--- config.mk ---
export PLATFORM = asap7
export DESIGN_NAME = seg_scan_ctrl
export DESIGN_NICKNAME = d
export VERILOG_FILES = /design/src/rtl/seg_scan_ctrl.sv
export SDC_FILE = /design/constraint.sdc
export NUM_CORES = 1
export LEC_CHECK = 0
export ABC_CLOCK_PERIOD_IN_PS = 1040
export BUFFER_PORTS_ARGS = -buffer_cell BUFx4_ASAP7_75t_R
export CAP_MARGIN = 20
export CORE_ASPECT_RATIO = 1.2
export CORE_MARGIN = 2
export CORE_UTILIZATION = 39
export CORNER = TC
export DETAILED_ROUTE_END_ITERATION = 10
export PLACE_DENSITY = 0.69
export SLEW_MARGIN = 20
export SYNTH_ARGS = -nofsm -noshare
export SYNTH_HDL_FRONTEND = slang
export SYNTH_SLANG_ARGS = --single-unit
--- constraint.sdc ---
# times in ps, capacitances in fF
create_clock -name sys_clk -period 1040 [get_ports sys_clk]
set_clock_uncertainty 20 [all_clocks]
set_input_delay 208 -clock sys_clk [delete_from_list [all_inputs] [get_ports sys_clk]]
set_output_delay 208 -clock sys_clk [all_outputs]
set_load 1 [all_outputs]
--- src/rtl/seg_scan_ctrl.sv ---
// -----------------------------------------------------------------------------
// seg_scan_ctrl
//
// Time-multiplexed scan controller for an 8-digit common-anode seven-segment
// display. Each digit slot is BLANK_CYCLES of dark time followed by
// DIG_CYCLES of lit time. Digit k shows hex nibble k of the active display
// word. New data is held in a pending buffer and only becomes active at a
// frame boundary, or straight away while the scanner is idle.
//
// Ports
//   sys_clk     in   system clock, rising edge
//   sys_rst_n   in   asynchronous active-low reset
//   run         in   1 = scan, 0 = display dark
//   data_vld    in   new display data offered
//   data_rdy    out  controller can accept data (= no data pending)
//   data_in     in   [31:0] hex digits, nibble k drives digit k
//   dp_in       in   [7:0]  decimal points, bit k lights dp of digit k
//   mask_in     in   [7:0]  digit enables, bit k = 0 keeps digit k dark
//   sel_en      out  digit decoder enable
//   sel_add     out  [2:0] digit decoder address
//   seg         out  [7:0] active-low segments, bit7 = dp, bits 6:0 = g..a
//   frame_done  out  one-cycle pulse after digit 7's lit window ends
//
// Handshake: a transfer happens on every rising edge where data_vld and
// data_rdy are both 1. data_rdy is a registered copy of "no data pending";
// data_vld while data_rdy = 0 is ignored, and the offering side does not
// need to hold data_vld for any minimum time.
//
// All outputs come straight from flops.
// -----------------------------------------------------------------------------
module seg_scan_ctrl #(
   parameter int DIG_CYCLES   = 50000,
   parameter int BLANK_CYCLES = 500
) (
   input  logic        sys_clk,
   input  logic        sys_rst_n,
   input  logic        run,
   input  logic        data_vld,
   output logic        data_rdy,
   input  logic [31:0] data_in,
   input  logic [7:0]  dp_in,
   input  logic [7:0]  mask_in,
   output logic        sel_en,
   output logic [2:0]  sel_add,
   output logic [7:0]  seg,
   output logic        frame_done
);

   localparam int MAX_CYCLES = (DIG_CYCLES > BLANK_CYCLES) ? DIG_CYCLES : BLANK_CYCLES;
   localparam int CNT_W      = (MAX_CYCLES > 1) ? $clog2(MAX_CYCLES) : 1;
   localparam logic [CNT_W-1:0] DIG_LAST   = CNT_W'(DIG_CYCLES - 1);
   localparam logic [CNT_W-1:0] BLANK_LAST = CNT_W'(BLANK_CYCLES - 1);

   typedef enum logic [1:0] {
      ST_IDLE  = 2'd0,
      ST_BLANK = 2'd1,
      ST_SHOW  = 2'd2
   } state_t;

   state_t           r_state;
   logic [CNT_W-1:0] r_cnt;
   logic [2:0]       r_digit;

   logic             r_pend;
   logic             r_rdy;
   logic [31:0]      r_pend_data;
   logic [7:0]       r_pend_dp;
   logic [7:0]       r_pend_mask;
   logic [31:0]      r_act_data;
   logic [7:0]       r_act_dp;
   logic [7:0]       r_act_mask;

   logic             r_sel_en;
   logic [2:0]       r_sel_add;
   logic [7:0]       r_seg;
   logic             r_frame_done;

   logic             w_capture;
   logic             w_commit;
   logic [31:0]      w_act_data;
   logic [7:0]       w_act_dp;
   logic [7:0]       w_act_mask;
   logic [2:0]       w_next_digit;
   logic [3:0]       w_nibble;
   logic [7:0]       w_show_seg;

   // Active-low seven-segment font; the dp bit is cleared when dp is lit.
   function automatic logic [7:0] encode(input logic [3:0] nib, input logic dp);
      logic [6:0] s;
      case (nib)
         4'h0:    s = 7'h40;
         4'h1:    s = 7'h79;
         4'h2:    s = 7'h24;
         4'h3:    s = 7'h30;
         4'h4:    s = 7'h19;
         4'h5:    s = 7'h12;
         4'h6:    s = 7'h02;
         4'h7:    s = 7'h78;
         4'h8:    s = 7'h00;
         4'h9:    s = 7'h10;
         4'hA:    s = 7'h08;
         4'hB:    s = 7'h03;
         4'hC:    s = 7'h46;
         4'hD:    s = 7'h21;
         4'hE:    s = 7'h06;
         default: s = 7'h0E;
      endcase
      return {~dp, s};
   endfunction

   always_comb begin
      w_capture    = data_vld & r_rdy;
      // The commit decision looks at r_pend before this edge's capture, so
      // data captured during the frame_done cycle waits for the next frame.
      w_commit     = r_pend & ((r_state == ST_IDLE) | r_frame_done);
      // Look-ahead of the active buffer so a digit entering SHOW on the same
      // edge as a commit already shows the new data.
      w_act_data   = w_commit ? r_pend_data : r_act_data;
      w_act_dp     = w_commit ? r_pend_dp   : r_act_dp;
      w_act_mask   = w_commit ? r_pend_mask : r_act_mask;
      w_next_digit = r_digit + 3'd1;
      w_nibble     = w_act_data[{r_digit, 2'b00} +: 4];
      w_show_seg   = w_act_mask[r_digit] ? encode(w_nibble, w_act_dp[r_digit]) : 8'hFF;
   end

   always_ff @(posedge sys_clk or negedge sys_rst_n) begin
      if (!sys_rst_n) begin
         r_state      <= ST_IDLE;
         r_cnt        <= '0;
         r_digit      <= '0;
         r_pend       <= 1'b0;
         r_rdy        <= 1'b1;
         r_pend_data  <= '0;
         r_pend_dp    <= '0;
         r_pend_mask  <= '0;
         r_act_data   <= '0;
         r_act_dp     <= '0;
         r_act_mask   <= '0;
         r_sel_en     <= 1'b0;
         r_sel_add    <= '0;
         r_seg        <= 8'hFF;
         r_frame_done <= 1'b0;
      end else begin
         // Capture and commit are mutually exclusive: capture needs
         // r_pend = 0, commit needs r_pend = 1.
         if (w_capture) begin
            r_pend_data <= data_in;
            r_pend_dp   <= dp_in;
            r_pend_mask <= mask_in;
            r_pend      <= 1'b1;
            r_rdy       <= 1'b0;
         end else if (w_commit) begin
            r_act_data  <= r_pend_data;
            r_act_dp    <= r_pend_dp;
            r_act_mask  <= r_pend_mask;
            r_pend      <= 1'b0;
            r_rdy       <= 1'b1;
         end

         r_frame_done <= 1'b0;

         case (r_state)
            ST_IDLE: begin
               r_sel_en  <= 1'b0;
               r_seg     <= 8'hFF;
               r_sel_add <= '0;
               r_cnt     <= '0;
               r_digit   <= '0;
               if (run) begin
                  r_state <= ST_BLANK;
               end
            end

            ST_BLANK: begin
               if (!run) begin
                  r_state   <= ST_IDLE;
                  r_sel_en  <= 1'b0;
                  r_seg     <= 8'hFF;
                  r_sel_add <= '0;
                  r_cnt     <= '0;
                  r_digit   <= '0;
               end else if (r_cnt == BLANK_LAST) begin
                  r_state  <= ST_SHOW;
                  r_cnt    <= '0;
                  r_sel_en <= w_act_mask[r_digit];
                  r_seg    <= w_show_seg;
               end else begin
                  r_cnt <= r_cnt + CNT_W'(1);
               end
            end

            ST_SHOW: begin
               if (!run) begin
                  r_state   <= ST_IDLE;
                  r_sel_en  <= 1'b0;
                  r_seg     <= 8'hFF;
                  r_sel_add <= '0;
                  r_cnt     <= '0;
                  r_digit   <= '0;
               end else if (r_cnt == DIG_LAST) begin
                  r_state      <= ST_BLANK;
                  r_cnt        <= '0;
                  r_digit      <= w_next_digit;
                  r_sel_add    <= w_next_digit;
                  r_sel_en     <= 1'b0;
                  r_seg        <= 8'hFF;
                  r_frame_done <= (r_digit == 3'd7);
               end else begin
                  r_cnt <= r_cnt + CNT_W'(1);
               end
            end

            default: begin
               r_state <= ST_IDLE;
            end
         endcase
      end
   end

   assign data_rdy   = r_rdy;
   assign sel_en     = r_sel_en;
   assign sel_add    = r_sel_add;
   assign seg        = r_seg;
   assign frame_done = r_frame_done;

endmodule

--- asap7_excerpts/config.mk ---
# From asap7/config.mk (excerpt)
# The design's config.mk overrides what is set with ?=.
export DONT_USE_CELLS          = *x1p*_ASAP7* *xp*_ASAP7*
export DONT_USE_CELLS          += SDF* ICG*
export PLACE_DENSITY ?= 0.60
export MIN_ROUTING_LAYER       ?= M2
export MIN_CLK_ROUTING_LAYER   ?= M4
export MAX_ROUTING_LAYER       ?= M7
--- asap7_excerpts/tech.lef ---
# From asap7/lef/asap7_tech_1x_201209.lef (excerpt)
LAYER M2
  TYPE ROUTING ;
  DIRECTION HORIZONTAL ;
  WIDTH 0.018 ;
  PITCH 0.045 0.036 ;
END M2
LAYER M3
  TYPE ROUTING ;
  DIRECTION VERTICAL ;
  PITCH 0.036 ;
  WIDTH 0.018 ;
END M3
LAYER M4
  TYPE ROUTING ;
  DIRECTION HORIZONTAL ;
  PITCH 0.048 ;
  WIDTH 0.024 ;
END M4
LAYER M5
  TYPE ROUTING ;
  DIRECTION VERTICAL ;
  PITCH 0.048 ;
  WIDTH 0.024 ;
END M5
LAYER M6
  TYPE ROUTING ;
  DIRECTION HORIZONTAL ;
  PITCH 0.064 ;
  WIDTH 0.032 ;
END M6
LAYER M7
  TYPE ROUTING ;
  DIRECTION VERTICAL ;
  PITCH 0.064 ;
  WIDTH 0.032 ;
  TYPE ROUTING ;
  DIRECTION VERTICAL ;
END M7
# From asap7/lef/asap7sc7p5t_28_R_1x_220121a.lef (excerpt)
SITE asap7sc7p5t
  CLASS CORE ;
  SIZE 0.054 BY 0.270 ;
END asap7sc7p5t
--- asap7_excerpts/setRC.tcl ---
# From asap7/setRC.tcl (excerpt)
# kohm/um and fF/um, for estimates until the routed wires are extracted.
set_layer_rc -layer M2 -resistance 4.62311E-02 -capacitance 1.84542E-01
set_layer_rc -layer M3 -resistance 3.63251E-02 -capacitance 1.53955E-01
set_layer_rc -layer M4 -resistance 2.03083E-02 -capacitance 1.89434E-01
set_layer_rc -layer M5 -resistance 1.93005E-02 -capacitance 1.71593E-01
set_layer_rc -layer M6 -resistance 1.18619E-02 -capacitance 1.76146E-01
set_layer_rc -layer M7 -resistance 1.25311E-02 -capacitance 1.47030E-01
set_wire_rc -signal -resistance 3.23151E-02 -capacitance 1.73323E-01
set_wire_rc -clock -resistance 5.13971E-02 -capacitance 1.44549E-01
--- asap7_excerpts/cells.lib ---
/* Parts of the Liberty data used for synthesis and timing (excerpt, values as in the source). It
   holds, for a selection of cell families, the type with the most total area after synthesis of run
   1. It also covers part of the worst setup path after synthesis of run 1. Some of that path's arcs
   have their delay table, with only the index points near the path's slews and loads. Where several
   tables fit an arc's edges, the slowest sets its delay; tables that set no delay on this path are
   left out. The other tables are samples, cut to their first index points. All files have the units
   and conditions of the first. Everything else is left out. */
/* asap7/lib/NLDM/asap7sc7p5t_AO_RVT_TT_nldm_211120.lib.gz */
library (asap7sc7p5t_AO_RVT_TT_nldm_211120) {
  delay_model : table_lookup;
  capacitive_load_unit (1,ff);
  leakage_power_unit : "1pW";
  time_unit : "1ps";
  voltage_unit : "1V";
  nom_temperature : 25;
  nom_voltage : 0.7;
  operating_conditions (PVT_0P7V_25C) {
    process : 1;
    temperature : 25;
    voltage : 0.7;
  }
  lu_table_template (delay_template_7x7_x1) {
    variable_1 : input_net_transition;
    variable_2 : total_output_net_capacitance;
  }
  cell (AO21x1_ASAP7_75t_R) {
    area : 0.08748;
    pin (Y) {
      direction : output;
      function : "(A1 * A2) + (B)";
      timing () {
        related_pin : "B";
        timing_sense : positive_unate;
        timing_type : combinational;
        when : "(!A1 * A2)";
        cell_rise (delay_template_7x7_x1) {
          index_1 ("10, 20, 40");
          index_2 ("0.72, 1.44, 2.88");
          values ( \
            "15.5146, 18.6053, 24.4576", \
            "18.483, 21.5831, 27.4473", \
            "22.6296, 25.7789, 31.7062" \
          );
        }
      }
    }
    pin (A1) {
      direction : input;
      capacitance : 0.556025;
    }
    pin (A2) {
      direction : input;
      capacitance : 0.57002;
    }
    pin (B) {
      direction : input;
      capacitance : 0.570737;
    }
  }
}
/* asap7/lib/NLDM/asap7sc7p5t_INVBUF_RVT_TT_nldm_220122.lib.gz */
library (asap7sc7p5t_INVBUF_RVT_TT_nldm_211120) {
  lu_table_template (delay_template_7x7_x1) {
    variable_1 : input_net_transition;
    variable_2 : total_output_net_capacitance;
  }
  cell (BUFx2_ASAP7_75t_R) {
    area : 0.0729;
    pin (Y) {
      direction : output;
      function : "A";
      timing () {
        related_pin : "A";
        timing_sense : positive_unate;
        timing_type : combinational;
        cell_rise (delay_template_7x7_x1) {
          index_1 ("10, 20, 40");
          index_2 ("2.88, 5.76, 11.52, 23.04");
          values ( \
            "22.2233, 28.3809, 39.8884, 62.7182", \
            "25.515, 31.5351, 43.0399, 65.9169", \
            "31.04, 37.1229, 48.6769, 71.4952" \
          );
        }
      }
    }
    pin (A) {
      direction : input;
      capacitance : 0.534279;
    }
  }
}
/* asap7/lib/NLDM/asap7sc7p5t_OA_RVT_TT_nldm_211120.lib.gz */
library (asap7sc7p5t_OA_RVT_TT_nldm_211120) {
  lu_table_template (delay_template_7x7_x1) {
    variable_1 : input_net_transition;
    variable_2 : total_output_net_capacitance;
  }
  cell (OA21x2_ASAP7_75t_R) {
    area : 0.10206;
    leakage_power () {
      value : 177.822;
    }
    pin (Y) {
      direction : output;
      function : "(A1 * B) + (A2 * B)";
      timing () {
        related_pin : "B";
        timing_sense : positive_unate;
        timing_type : combinational;
        when : "(A1 * !A2)";
        cell_rise (delay_template_7x7_x1) {
          index_1 ("20, 40, 80");
          index_2 ("1.44, 2.88, 5.76");
          values ( \
            "25.2324, 28.9025, 35.2839", \
            "29.2952, 33.0099, 39.4472", \
            "35.3927, 39.2085, 45.718" \
          );
        }
      }
    }
    pin (A1) {
      direction : input;
      capacitance : 0.554684;
    }
    pin (A2) {
      direction : input;
      capacitance : 0.584891;
    }
    pin (B) {
      direction : input;
      capacitance : 0.572654;
    }
  }
}
/* asap7/lib/NLDM/asap7sc7p5t_SEQ_RVT_TT_nldm_220123.lib */
library (asap7sc7p5t_SEQ_RVT_TT_nldm_220123) {
  power_lut_template (passive_power_template_7x1) {
    variable_1 : input_transition_time;
  }
  cell (DFFASRHQNx1_ASAP7_75t_R) {
    area : 0.37908;
    leakage_power () {
      value : 288.555;
    }
    pin (QN) {
      direction : output;
      function : "IQN";
    }
    pin (CLK) {
      direction : input;
      capacitance : 0.462899;
      internal_power () {
        when : "(!D * !RESETN * !SETN * !QN)";
        rise_power (passive_power_template_7x1) {
          index_1 ("5, 10, 20");
          values ( \
            "0.267014, 0.264108, 0.259228" \
          );
        }
      }
    }
    pin (D) {
      direction : input;
      capacitance : 0.561679;
    }
    pin (RESETN) {
      direction : input;
      capacitance : 0.73979;
    }
    pin (SETN) {
      direction : input;
      capacitance : 1.07945;
    }
    ff (IQN,IQNN) {
      clear : "!SETN";
      clocked_on : "CLK";
      next_state : "!D";
      preset : "!RESETN";
    }
  }
}
/* asap7/lib/NLDM/asap7sc7p5t_SIMPLE_RVT_TT_nldm_211120.lib.gz */
library (asap7sc7p5t_SIMPLE_RVT_TT_nldm_211120) {
  lu_table_template (delay_template_7x7_x1) {
    variable_1 : input_net_transition;
    variable_2 : total_output_net_capacitance;
  }
  cell (AND3x1_ASAP7_75t_R) {
    area : 0.08748;
    pin (Y) {
      direction : output;
      function : "(A * B * C)";
      timing () {
        related_pin : "C";
        timing_sense : positive_unate;
        timing_type : combinational;
        cell_rise (delay_template_7x7_x1) {
          index_1 ("5, 10");
          index_2 ("2.88, 5.76");
          values ( \
            "33.5195, 45.324", \
            "34.4878, 46.3021" \
          );
        }
      }
    }
    pin (A) {
      direction : input;
      capacitance : 0.589755;
    }
    pin (B) {
      direction : input;
      capacitance : 0.553015;
    }
    pin (C) {
      direction : input;
      capacitance : 0.55229;
    }
  }
  cell (NAND2x1_ASAP7_75t_R) {
    area : 0.08748;
    leakage_power () {
      value : 91.2355;
    }
    pin (Y) {
      direction : output;
      function : "(!A) + (!B)";
    }
    pin (A) {
      direction : input;
      capacitance : 0.990183;
    }
    pin (B) {
      direction : input;
      capacitance : 0.990331;
    }
  }
}
**Use of the excerpt's cells after synthesis of run 1**

Instances and area:

| library cell | count | total area (sq um) |
|---|---|---|
| DFFASRHQNx1 | 129 | 48.901 |
| NAND2x1 | 71 | 6.211 |
| OA21x2 | 51 | 5.205 |
| AO21x1 | 48 | 4.199 |
| AND3x1 | 47 | 4.112 |
| BUFx2 | 32 | 2.333 |
| types not in the excerpt (42) | 317 | 35.327 |
| all cells | 695 | 106.288 |

**Worst setup path after synthesis of run 1, arc by arc**

Ideal clock, no wire load.

- Kind: in2reg
- Arrival at the input port: 208.0 ps

Arc by arc:

| library cell | timing arc | edges | input transition (ps) | load (fF) | cell delay (ps) |
|---|---|---|---|---|---|
| AND3x1 | C -> Y | rise -> rise | 0.0 | 3.44 | 34.9 |
| OA21x2 | B -> Y | rise -> rise | 35.7 | 1.06 | 27.4 |
| AO21x1 | B -> Y | rise -> rise | 11.5 | 1.46 | 19.2 |
| OR2x2 | A -> Y | rise -> rise | 17.2 | 1.52 | 23.1 |
| BUFx2 | A -> Y | rise -> rise | 11.5 | 6.67 | 30.7 |
| BUFx2 | A -> Y | rise -> rise | 32.8 | 6.39 | 36.4 |
| AND3x1 | A -> Y | rise -> rise | 31.9 | 0.56 | 28.1 |

- Arrival: 407.8 ps
- Required time: 999.1 ps
- Setup slack: 591.3 ps

==> impl_results.md, run 1 <==
- Max-cap violations: 0
- Crit path launch type: flip-flop
- Max Root-Sink Buffers: 2
- Hold crit path type: flip-flop to flip-flop
- Hold-fix buffers, CTS: 0
- Power Internal: 241 µW
- Initial Util: 39.7%
- Gr usage total: 6.29%
- Die X: 19.1 µm
- Switching share of power: 30.3%
- F_max: 1660 MHz
- Max Transition Viols Final: 0
- Gr ovfl total: 0
- DRT Wirelength: 2.18 mm
- Cell Area, Placed: 118 µm²
- Die area: 421 µm²
- Arrival time at the worst endpoint: 645 ps
- Die height: 22.1 µm
- Total negative setup slack: 0 ps
- Clk pwr share: 45.4%
- CP delay by family, top: buffers and inverters
- Vias per std cell: 7.09
- Net load switching power: 105 µW
- Vias post-DR: 7,129
- Clk Latency, worst-skew pair: 86 ps
- Largest net degree at the start of global routing: 88
- Hold violation count in the final report: 0
- CP Data Required Time: 1084 ps
- Combinational Power Share: 17.1%
- Reg power frac: 37.5%
- Tcrit/Tclk final: 57.8%
- CTS root buf: BUFx4
- Synth warn: 1
- Minimum clock period: 601 ps
- Synth async-reset ratio: 100%
- Fraction of layout cells with a size suffix above 1: 30.4%
- Grt M4 use: 2.43%
- CP Max Fanout: 44
- Worst slew margin: 27.6%
- CP Capture Type: flip-flop
- RSZ-0062 raised after global routing: false
- Power Dens Cells: 2800 nW/µm²
- Share of the yosys chip area belonging to registers: 46.0%
- First-pass GRT wire length: 3.43 mm
- Final Net Count: 913
- Worst-Margin Slew: 232 ps
- M2 Track Usage GR: 13.6%
- Layout Area Growth over Synthesis: 16.3%
- Gr busiest metal: M2
- Row cnt: 66
- Clock Sink Count: 129
- Worst path bufs/invs: 2
- Status: finished, final reports clean
- # H-tree levels: 4
- Most frequently used flop master after synthesis: DFFASRHQNx1
- Seq cells post-synth: 129
- Antenna Cells: 0
- Leak pwr: 0.105 µW
- CP peak stage delay: 120 ps
- Critical-path top delay cell: DFFASRHQNx1
- M3 usage: 13.0%
- Vias in the first global route: 6,503
- HPWL Detailed: 1.54 mm
- Netlist Area Pre-Place: 106 µm²
- Post-CTS setup buffer count: 0
- Cell chain of the critical path: INVx3 -> OA21x2 -> NAND2x1 -> BUFx3 -> NAND2x1 -> OA21x2
- Port Buffer Count: 65
- Cell variety after synth: 48
- Sequential Area: 48.9 µm²
- Final setup violating endpoints: 0
- Synthesized area per cell: 0.153 µm²
- Drt first pass iters: 3
- Worst VDD drop: 0.00103 V
- Final Wtd Congestion: 0.561
- Fill count: 1,329
- Post-DRT Antenna Nets: 0
- Crit Path Class: flip-flop to flip-flop
- Finished Cell Area: 124 µm²
- 1st-iter DRT viols: 197
- # IOs: 66
- Avg WL per Cell: 2.17 µm
- Cells after synthesis: 695
- Post-CTS sizing: 0
- # DRC: 0
- Area of the multi-input gates: 50.7 µm²
- CTS tree: built
- Register clock-pin slew on the reported worst setup and hold paths: 16 ps
- Num CTS Buffers: 17
- Total core area: 268 µm²
per-stage QoR:
stage | power [µW] | std cells | hold slack [ps] | utilization [%] | worst slack (ps)
2_1_floorplan | 177 | 823 | 34.6 | - | 591
3_3_place_gp | 192 | 973 | 35.6 | 44.0 | 467
3_5_place_dp | 192 | 973 | 36.8 | 44.0 | 462
4_1_cts | 348 | 1005 | 36.4 | 46.0 | 462
5_1_grt | 357 | 1006 | 37.5 | 46.2 | 432
6_report | 346 | 1006 | 35.9 | 46.2 | 439
Yosys cell counts (all sizes together), types with 3 or more instances:
master | instances | area (µm²)
AND2 | 36 | 3.27
AND3 | 47 | 4.11
AND4 | 6 | 0.612
AO21 | 49 | 4.30
AO221 | 21 | 3.09
AO31 | 4 | 0.933
AO32 | 4 | 0.467
AOI21 | 30 | 3.50
AOI211 | 11 | 1.92
BUF | 50 | 4.90
DFFASRHQN | 129 | 48.9
INV | 37 | 1.74
NAND2 | 71 | 6.21
NAND3 | 3 | 0.481
NOR2 | 37 | 3.30
OA21 | 51 | 5.21
OA211 | 28 | 3.27
OA31 | 5 | 1.09
OAI21 | 12 | 1.40
OR2 | 13 | 1.22
OR3 | 16 | 1.40
OR4 | 7 | 0.714
OR5 | 3 | 0.350
XOR2 | 6 | 0.962
power by group through the flow:
stage / registers, µW / logic (µW) / clock network [µW]
2_1_floorplan: 128 / 48.8 / 0
3_3_place_gp: 133 / 58.9 / 0
4_1_cts: 130 / 59.2 / 159
3_5_place_dp: 133 / 59.1 / 0
6_report: 130 / 59.1 / 157
5_1_grt: 130 / 62.7 / 164
cell usage in the layout, fill, tap and decap left out, types with 28 or more instances in the layout:
cell and count:
OA21x2 51, TIEHIx1 129, AND3x1 47, AOI21x1 30
NAND2x1 71, AO21x1 48, DFFASRHQNx1 129, INVx1 30
BUFx4 66, NOR2x1 36, AND2x2 34, OA211x2 28
worst reg2reg max path, stage by stage, from the launching register on:
cell,delay [ps]
DFFASRHQNx1,120
INVx3,66
OA21x2,103
NAND2x1,116
BUFx3,74
NAND2x1,56
OA21x2,26
per-layer routing:
metal / routed length [µm] / vias to the layer above
M6: 0 / 0
M4: 189 / 49
M2: 820 / 4086
M3: 1110 / 329
M5: 54 / 0
M7: 0 / -
M1: - / 2665
cell families (layout without fill, tap and decap cells):
group | after synthesis | count (layout) | synth area share [%]
AO/OA/AOI/OAI | 227 | 227 | 25.6
flip-flops | 129 | 129 | 46.0
buffers and inverters | 87 | 138 | 6.24
other | 1 | 129 | 0.0412
AND/OR/NAND/NOR | 242 | 242 | 20.8
XOR/XNOR | 8 | 8 | 1.22
adder cells (fa/ha/maj) | 1 | 1 | 0.123
registers in the layout (all words and copies together) (netlist names), 2 cells and up:
| register | cells |
|---|---|
| r_act_data | 32 |
| r_pend_data | 32 |
| r_cnt | 16 |
| r_act_dp | 8 |
| r_act_mask | 8 |
| r_pend_dp | 8 |
| r_pend_mask | 8 |
| seg | 8 |
| sel_add | 3 |
| r_state | 2 |
final timing paths:
check	to	slack [ps]	cells past startpoint	from
max	r_act_data[9]	439	6	r_pend
min	r_act_data[7]	36	1	r_act_data[7]
max reg2reg	r_act_data[9]	439	6	r_pend
min reg2reg	r_act_data[7]	36	1	r_act_data[7]
max in group asynchronous	seg[6]	710	2	sys_rst_n
min in group asynchronous	r_cnt[5]	117	1	sys_rst_n
layout make-up:
type                    count  share of cell area, %
repair buffers             69                   5.98
inverters                  37                   1.40
clock buffers              23                   3.67
clock inverters             9                  0.661
multi-input cells         478                   41.0
well taps                 132                   3.11
tie cells                 129                   4.57
flip-flops and latches    129                   39.6
Power figures use the tool's default switching activity.
==> run 2: changes to the inputs <==
--- a/config.mk
+++ b/config.mk
@@ -5,7 +5,8 @@
 export SDC_FILE = /design/constraint.sdc
 export NUM_CORES = 1
 export LEC_CHECK = 0
-export ABC_CLOCK_PERIOD_IN_PS = 1040
+export ABC_AREA = 1
+export ABC_CLOCK_PERIOD_IN_PS = 485
 export BUFFER_PORTS_ARGS = -buffer_cell BUFx4_ASAP7_75t_R
 export CAP_MARGIN = 20
 export CORE_ASPECT_RATIO = 1.2
@@ -13,7 +14,7 @@
 export CORE_UTILIZATION = 39
 export CORNER = TC
 export DETAILED_ROUTE_END_ITERATION = 10
-export PLACE_DENSITY = 0.69
+export PLACE_DENSITY = 0.71
 export SLEW_MARGIN = 20
 export SYNTH_ARGS = -nofsm -noshare
 export SYNTH_HDL_FRONTEND = slang
==> constraint.sdc (replaced) <==
# times in ps, capacitances in fF
create_clock -name sys_clk -period 485 [get_ports sys_clk]
set_clock_uncertainty 20 [all_clocks]
set_input_delay 97 -clock sys_clk [delete_from_list [all_inputs] [get_ports sys_clk]]
set_output_delay 97 -clock sys_clk [all_outputs]
set_load 1 [all_outputs]
==> run 2 against run 1 <==
Effect of this change: clock power is 110% higher; largest power group is now combinational logic; critical path type unchanged; core utilization is 1.1 points higher; critical endpoint is now seg[6]; power grew to 5.0 times the previous value.
==> impl_results.md, run 2 <==
- FF-to-FF Start: r_state[1]
- HPWL Detailed: 1.53 mm
- F_max: 2220 MHz
- Hold violation count in the final report: 0
- Arrival time at the worst endpoint: 493 ps
- CP delay by family, top: simple AND/OR/NAND/NOR gates
- CTS tree: built
- Cells after synthesis: 797
- Sequential Area: 48.9 µm²
- Post-CTS sizing: 0
- Die area: 424 µm²
- Critical-path top delay cell: DFFASRHQNx1
- Clk Latency, worst-skew pair: 86 ps
- Crit. Startpoint: r_state[1]
- Combinational Power Share: 49.5%
- Tot Pwr: 1720 µW
- # H-tree levels: 4
- Status: finished, final reports clean
- Simple logic cell fraction of the synthesized area: 22.2%
- Hold-fix buffers, CTS: 0
- Post-synthesis xor/xnor area fraction: 0.449%
- Fill count: 1,395
- Initial Util: 39.9%
- Area fraction in compound gates after synthesis: 23.6%
- Drt first pass iters: 3
- # DRC: 0
- Tcrit/Tclk final: 92.8%
- Synth area leaders: DFFASRHQNx1, AO21x1, OAI21x1
- Most frequent cells in the layout: DFFASRHQNx1, TIEHIx1, INVx1
- Highest routed layer: M5
- Max Transition Viols Final: 0
- Fraction of layout cells with a size suffix above 1: 18.4%
- Final Net Count: 1,034
- Num CTS Buffers: 17
- Netlist Area Pre-Place: 107 µm²
- Worst VDD drop: 0.00456 V
- Power Internal: 1020 µW
- Most frequent cell after synthesis: DFFASRHQNx1
- Cell chain of the critical path: NAND2x1 -> AOI21x1 -> BUFx10 -> AND2x2 -> OAI21x1 -> AOI21x1 -> NOR2x1 -> NOR2x2 -> INVx1 -> NAND2x2 -> INVx2 -> AOI21x1 -> AOI21x1
- Minimum clock period: 450 ps
- Cell variety after synth: 32
- Synth warn: 1
- Layout Area Growth over Synthesis: 18.5%
- Hold crit path type: primary input to flip-flop
- CP peak stage delay: 78 ps
- Most frequently used flop master after synthesis: DFFASRHQNx1
- Row cnt: 66
- DRT Wirelength: 2.13 mm
- Synth async-reset ratio: 100%
- CTS root buf: BUFx4
- Most area-hungry cell type in the Yosys netlist: DFFASRHQNx1
- Worst path bufs/invs: 3
- Regs by FF count: r_act_data (32), r_pend_data (32), r_cnt (16)
- Most frequent cells after synthesis: DFFASRHQNx1, INVx1, AO21x1, NAND2x1, AND3x1
- Gr ovfl total: 0
- Worst Reg2Reg Path Length in Cells: 13
- Net load switching power: 707 µW
- Avg WL per Cell: 1.89 µm
- Yosys top cell area share: 45.6%
- Hold path cells: 2
- Vias in the first global route: 6,786
- Register clock-pin slew on the reported worst setup and hold paths: 16 ps
- Final setup violating endpoints: 0
- Crit path top cell by count: AOI21x1
- Largest net degree at the start of global routing: 70
- Post-CTS setup buffer count: 0
- Vias per std cell: 6.58
- Total negative setup slack: 0 ps
- # IOs: 66
- WP depth: 13
- 1st-iter DRT viols: 176
- Area of the multi-input gates: 49.6 µm²
- Total core area: 268 µm²
- Share of the yosys chip area belonging to registers: 45.6%
- Antenna Cells: 0
- Max-cap violations: 0
- Gr usage total: 6.20%
- CP Capture Type: flip-flop
- Cells after DPL: 1,095
- Layout Cells excl Fill: 1,127
- Crit path launch type: flip-flop
- Hold_sp: mask_in[4]
- First-pass GRT wire length: 3.43 mm
- Worst-Margin Slew: 190 ps
- M4 routed WL: 202 µm
- Worst slew margin: 40.5%
- Adder-Cell Fraction of Synth Area: 0%
- RSZ-0062 raised after global routing: false
- Crit Path Class: flip-flop to flip-flop
- Switching share of power: 41.1%
- Synthesized area per cell: 0.134 µm²
- WL M3: 1.04 mm
- Max Root-Sink Buffers: 2
- Routed M2 length: 820 µm
- Die X: 19.1 µm
- Clock Sink Count: 129
- Largest family of logic cells by synthesized area: compound AO/OA/AOI/OAI gates
- CP Data Required Time: 528 ps
- Die height: 22.2 µm
- Seq cells post-synth: 129
- Leak pwr: 0.0885 µW
- Final Wtd Congestion: 0.567
- Clk pwr share: 19.3%
- Power Dens Cells: 13,600 nW/µm²
- Post-DRT Antenna Nets: 0
- Port Buffer Count: 65
- Reg power frac: 31.2%
- CP Max Fanout: 58
- Vias post-DR: 7,416
[run 2: kinds of logic (layout without fill, tap and decap cells)]
kind of cell	after synthesis	count (layout)
AOI/OAI and AO/OA	245	245
buffers and inverters	159	229
and+or+nand+nor	260	260
DFF	129	129
other	1	129
xor gates and xnor gates	3	3
[run 2: final cells by class]
type	count	area share [%]
inverter	116	4.10
clock buffer	23	3.47
timing repair buffer	81	6.70
tap	132	3.03
tie	129	4.45
sequential	129	38.5
clock inverter	9	0.666
multi-input combinational	508	39.1
[run 2: metal layers]
layer	vias up	global-route usage, %
M4	58	2.30
M7	-	0
M6	0	0
M3	357	12.3
M5	0	1.73
M1	2838	-
M2	4163	13.9
[run 2: worst reg2reg max path, delay by kind of cell (launching register included)]
kind	cells	stage delay, ps
simple gates	5	179
buf+inv	3	79
flops	1	78
compound gates	5	74
[run 2: path summary, 6_finish.rpt]
kind | to | slack (ps)
min in group asynchronous | r_cnt[6] | 24
min reg2reg | r_act_data[5] | 35
min | r_pend_mask[4] | 19
max in group asynchronous | r_act_data[10] | 300
max reg2reg | seg[6] | 35
max | seg[6] | 35
[run 2: through the flow]
step / setup WS [ps] / hold slack [ps] / instance area [µm²] / util (%)
after floorplan: 105 / 34.2 / 113 / -
after global placement: 68.6 / 35.3 / 122 / 45.3
after detailed placement: 65.0 / 35.9 / 122 / 45.3
after CTS: 64.6 / 15.6 / 127 / 47.3
after global routing: 26.9 / 13.1 / 127 / 47.3
final: 34.7 / 19.0 / 127 / 47.3
[run 2: power groups by stage]
| stage | clock, µW | sequential [µW] | combinational [µW] |
|---|---|---|---|
| 6_report | 332 | 537 | 853 |
| 5_1_grt | 347 | 543 | 899 |
| 4_1_cts | 336 | 537 | 855 |
| 3_5_place_dp | 0 | 543 | 853 |
| 3_3_place_gp | 0 | 542 | 845 |
| 2_1_floorplan | 0 | 536 | 762 |
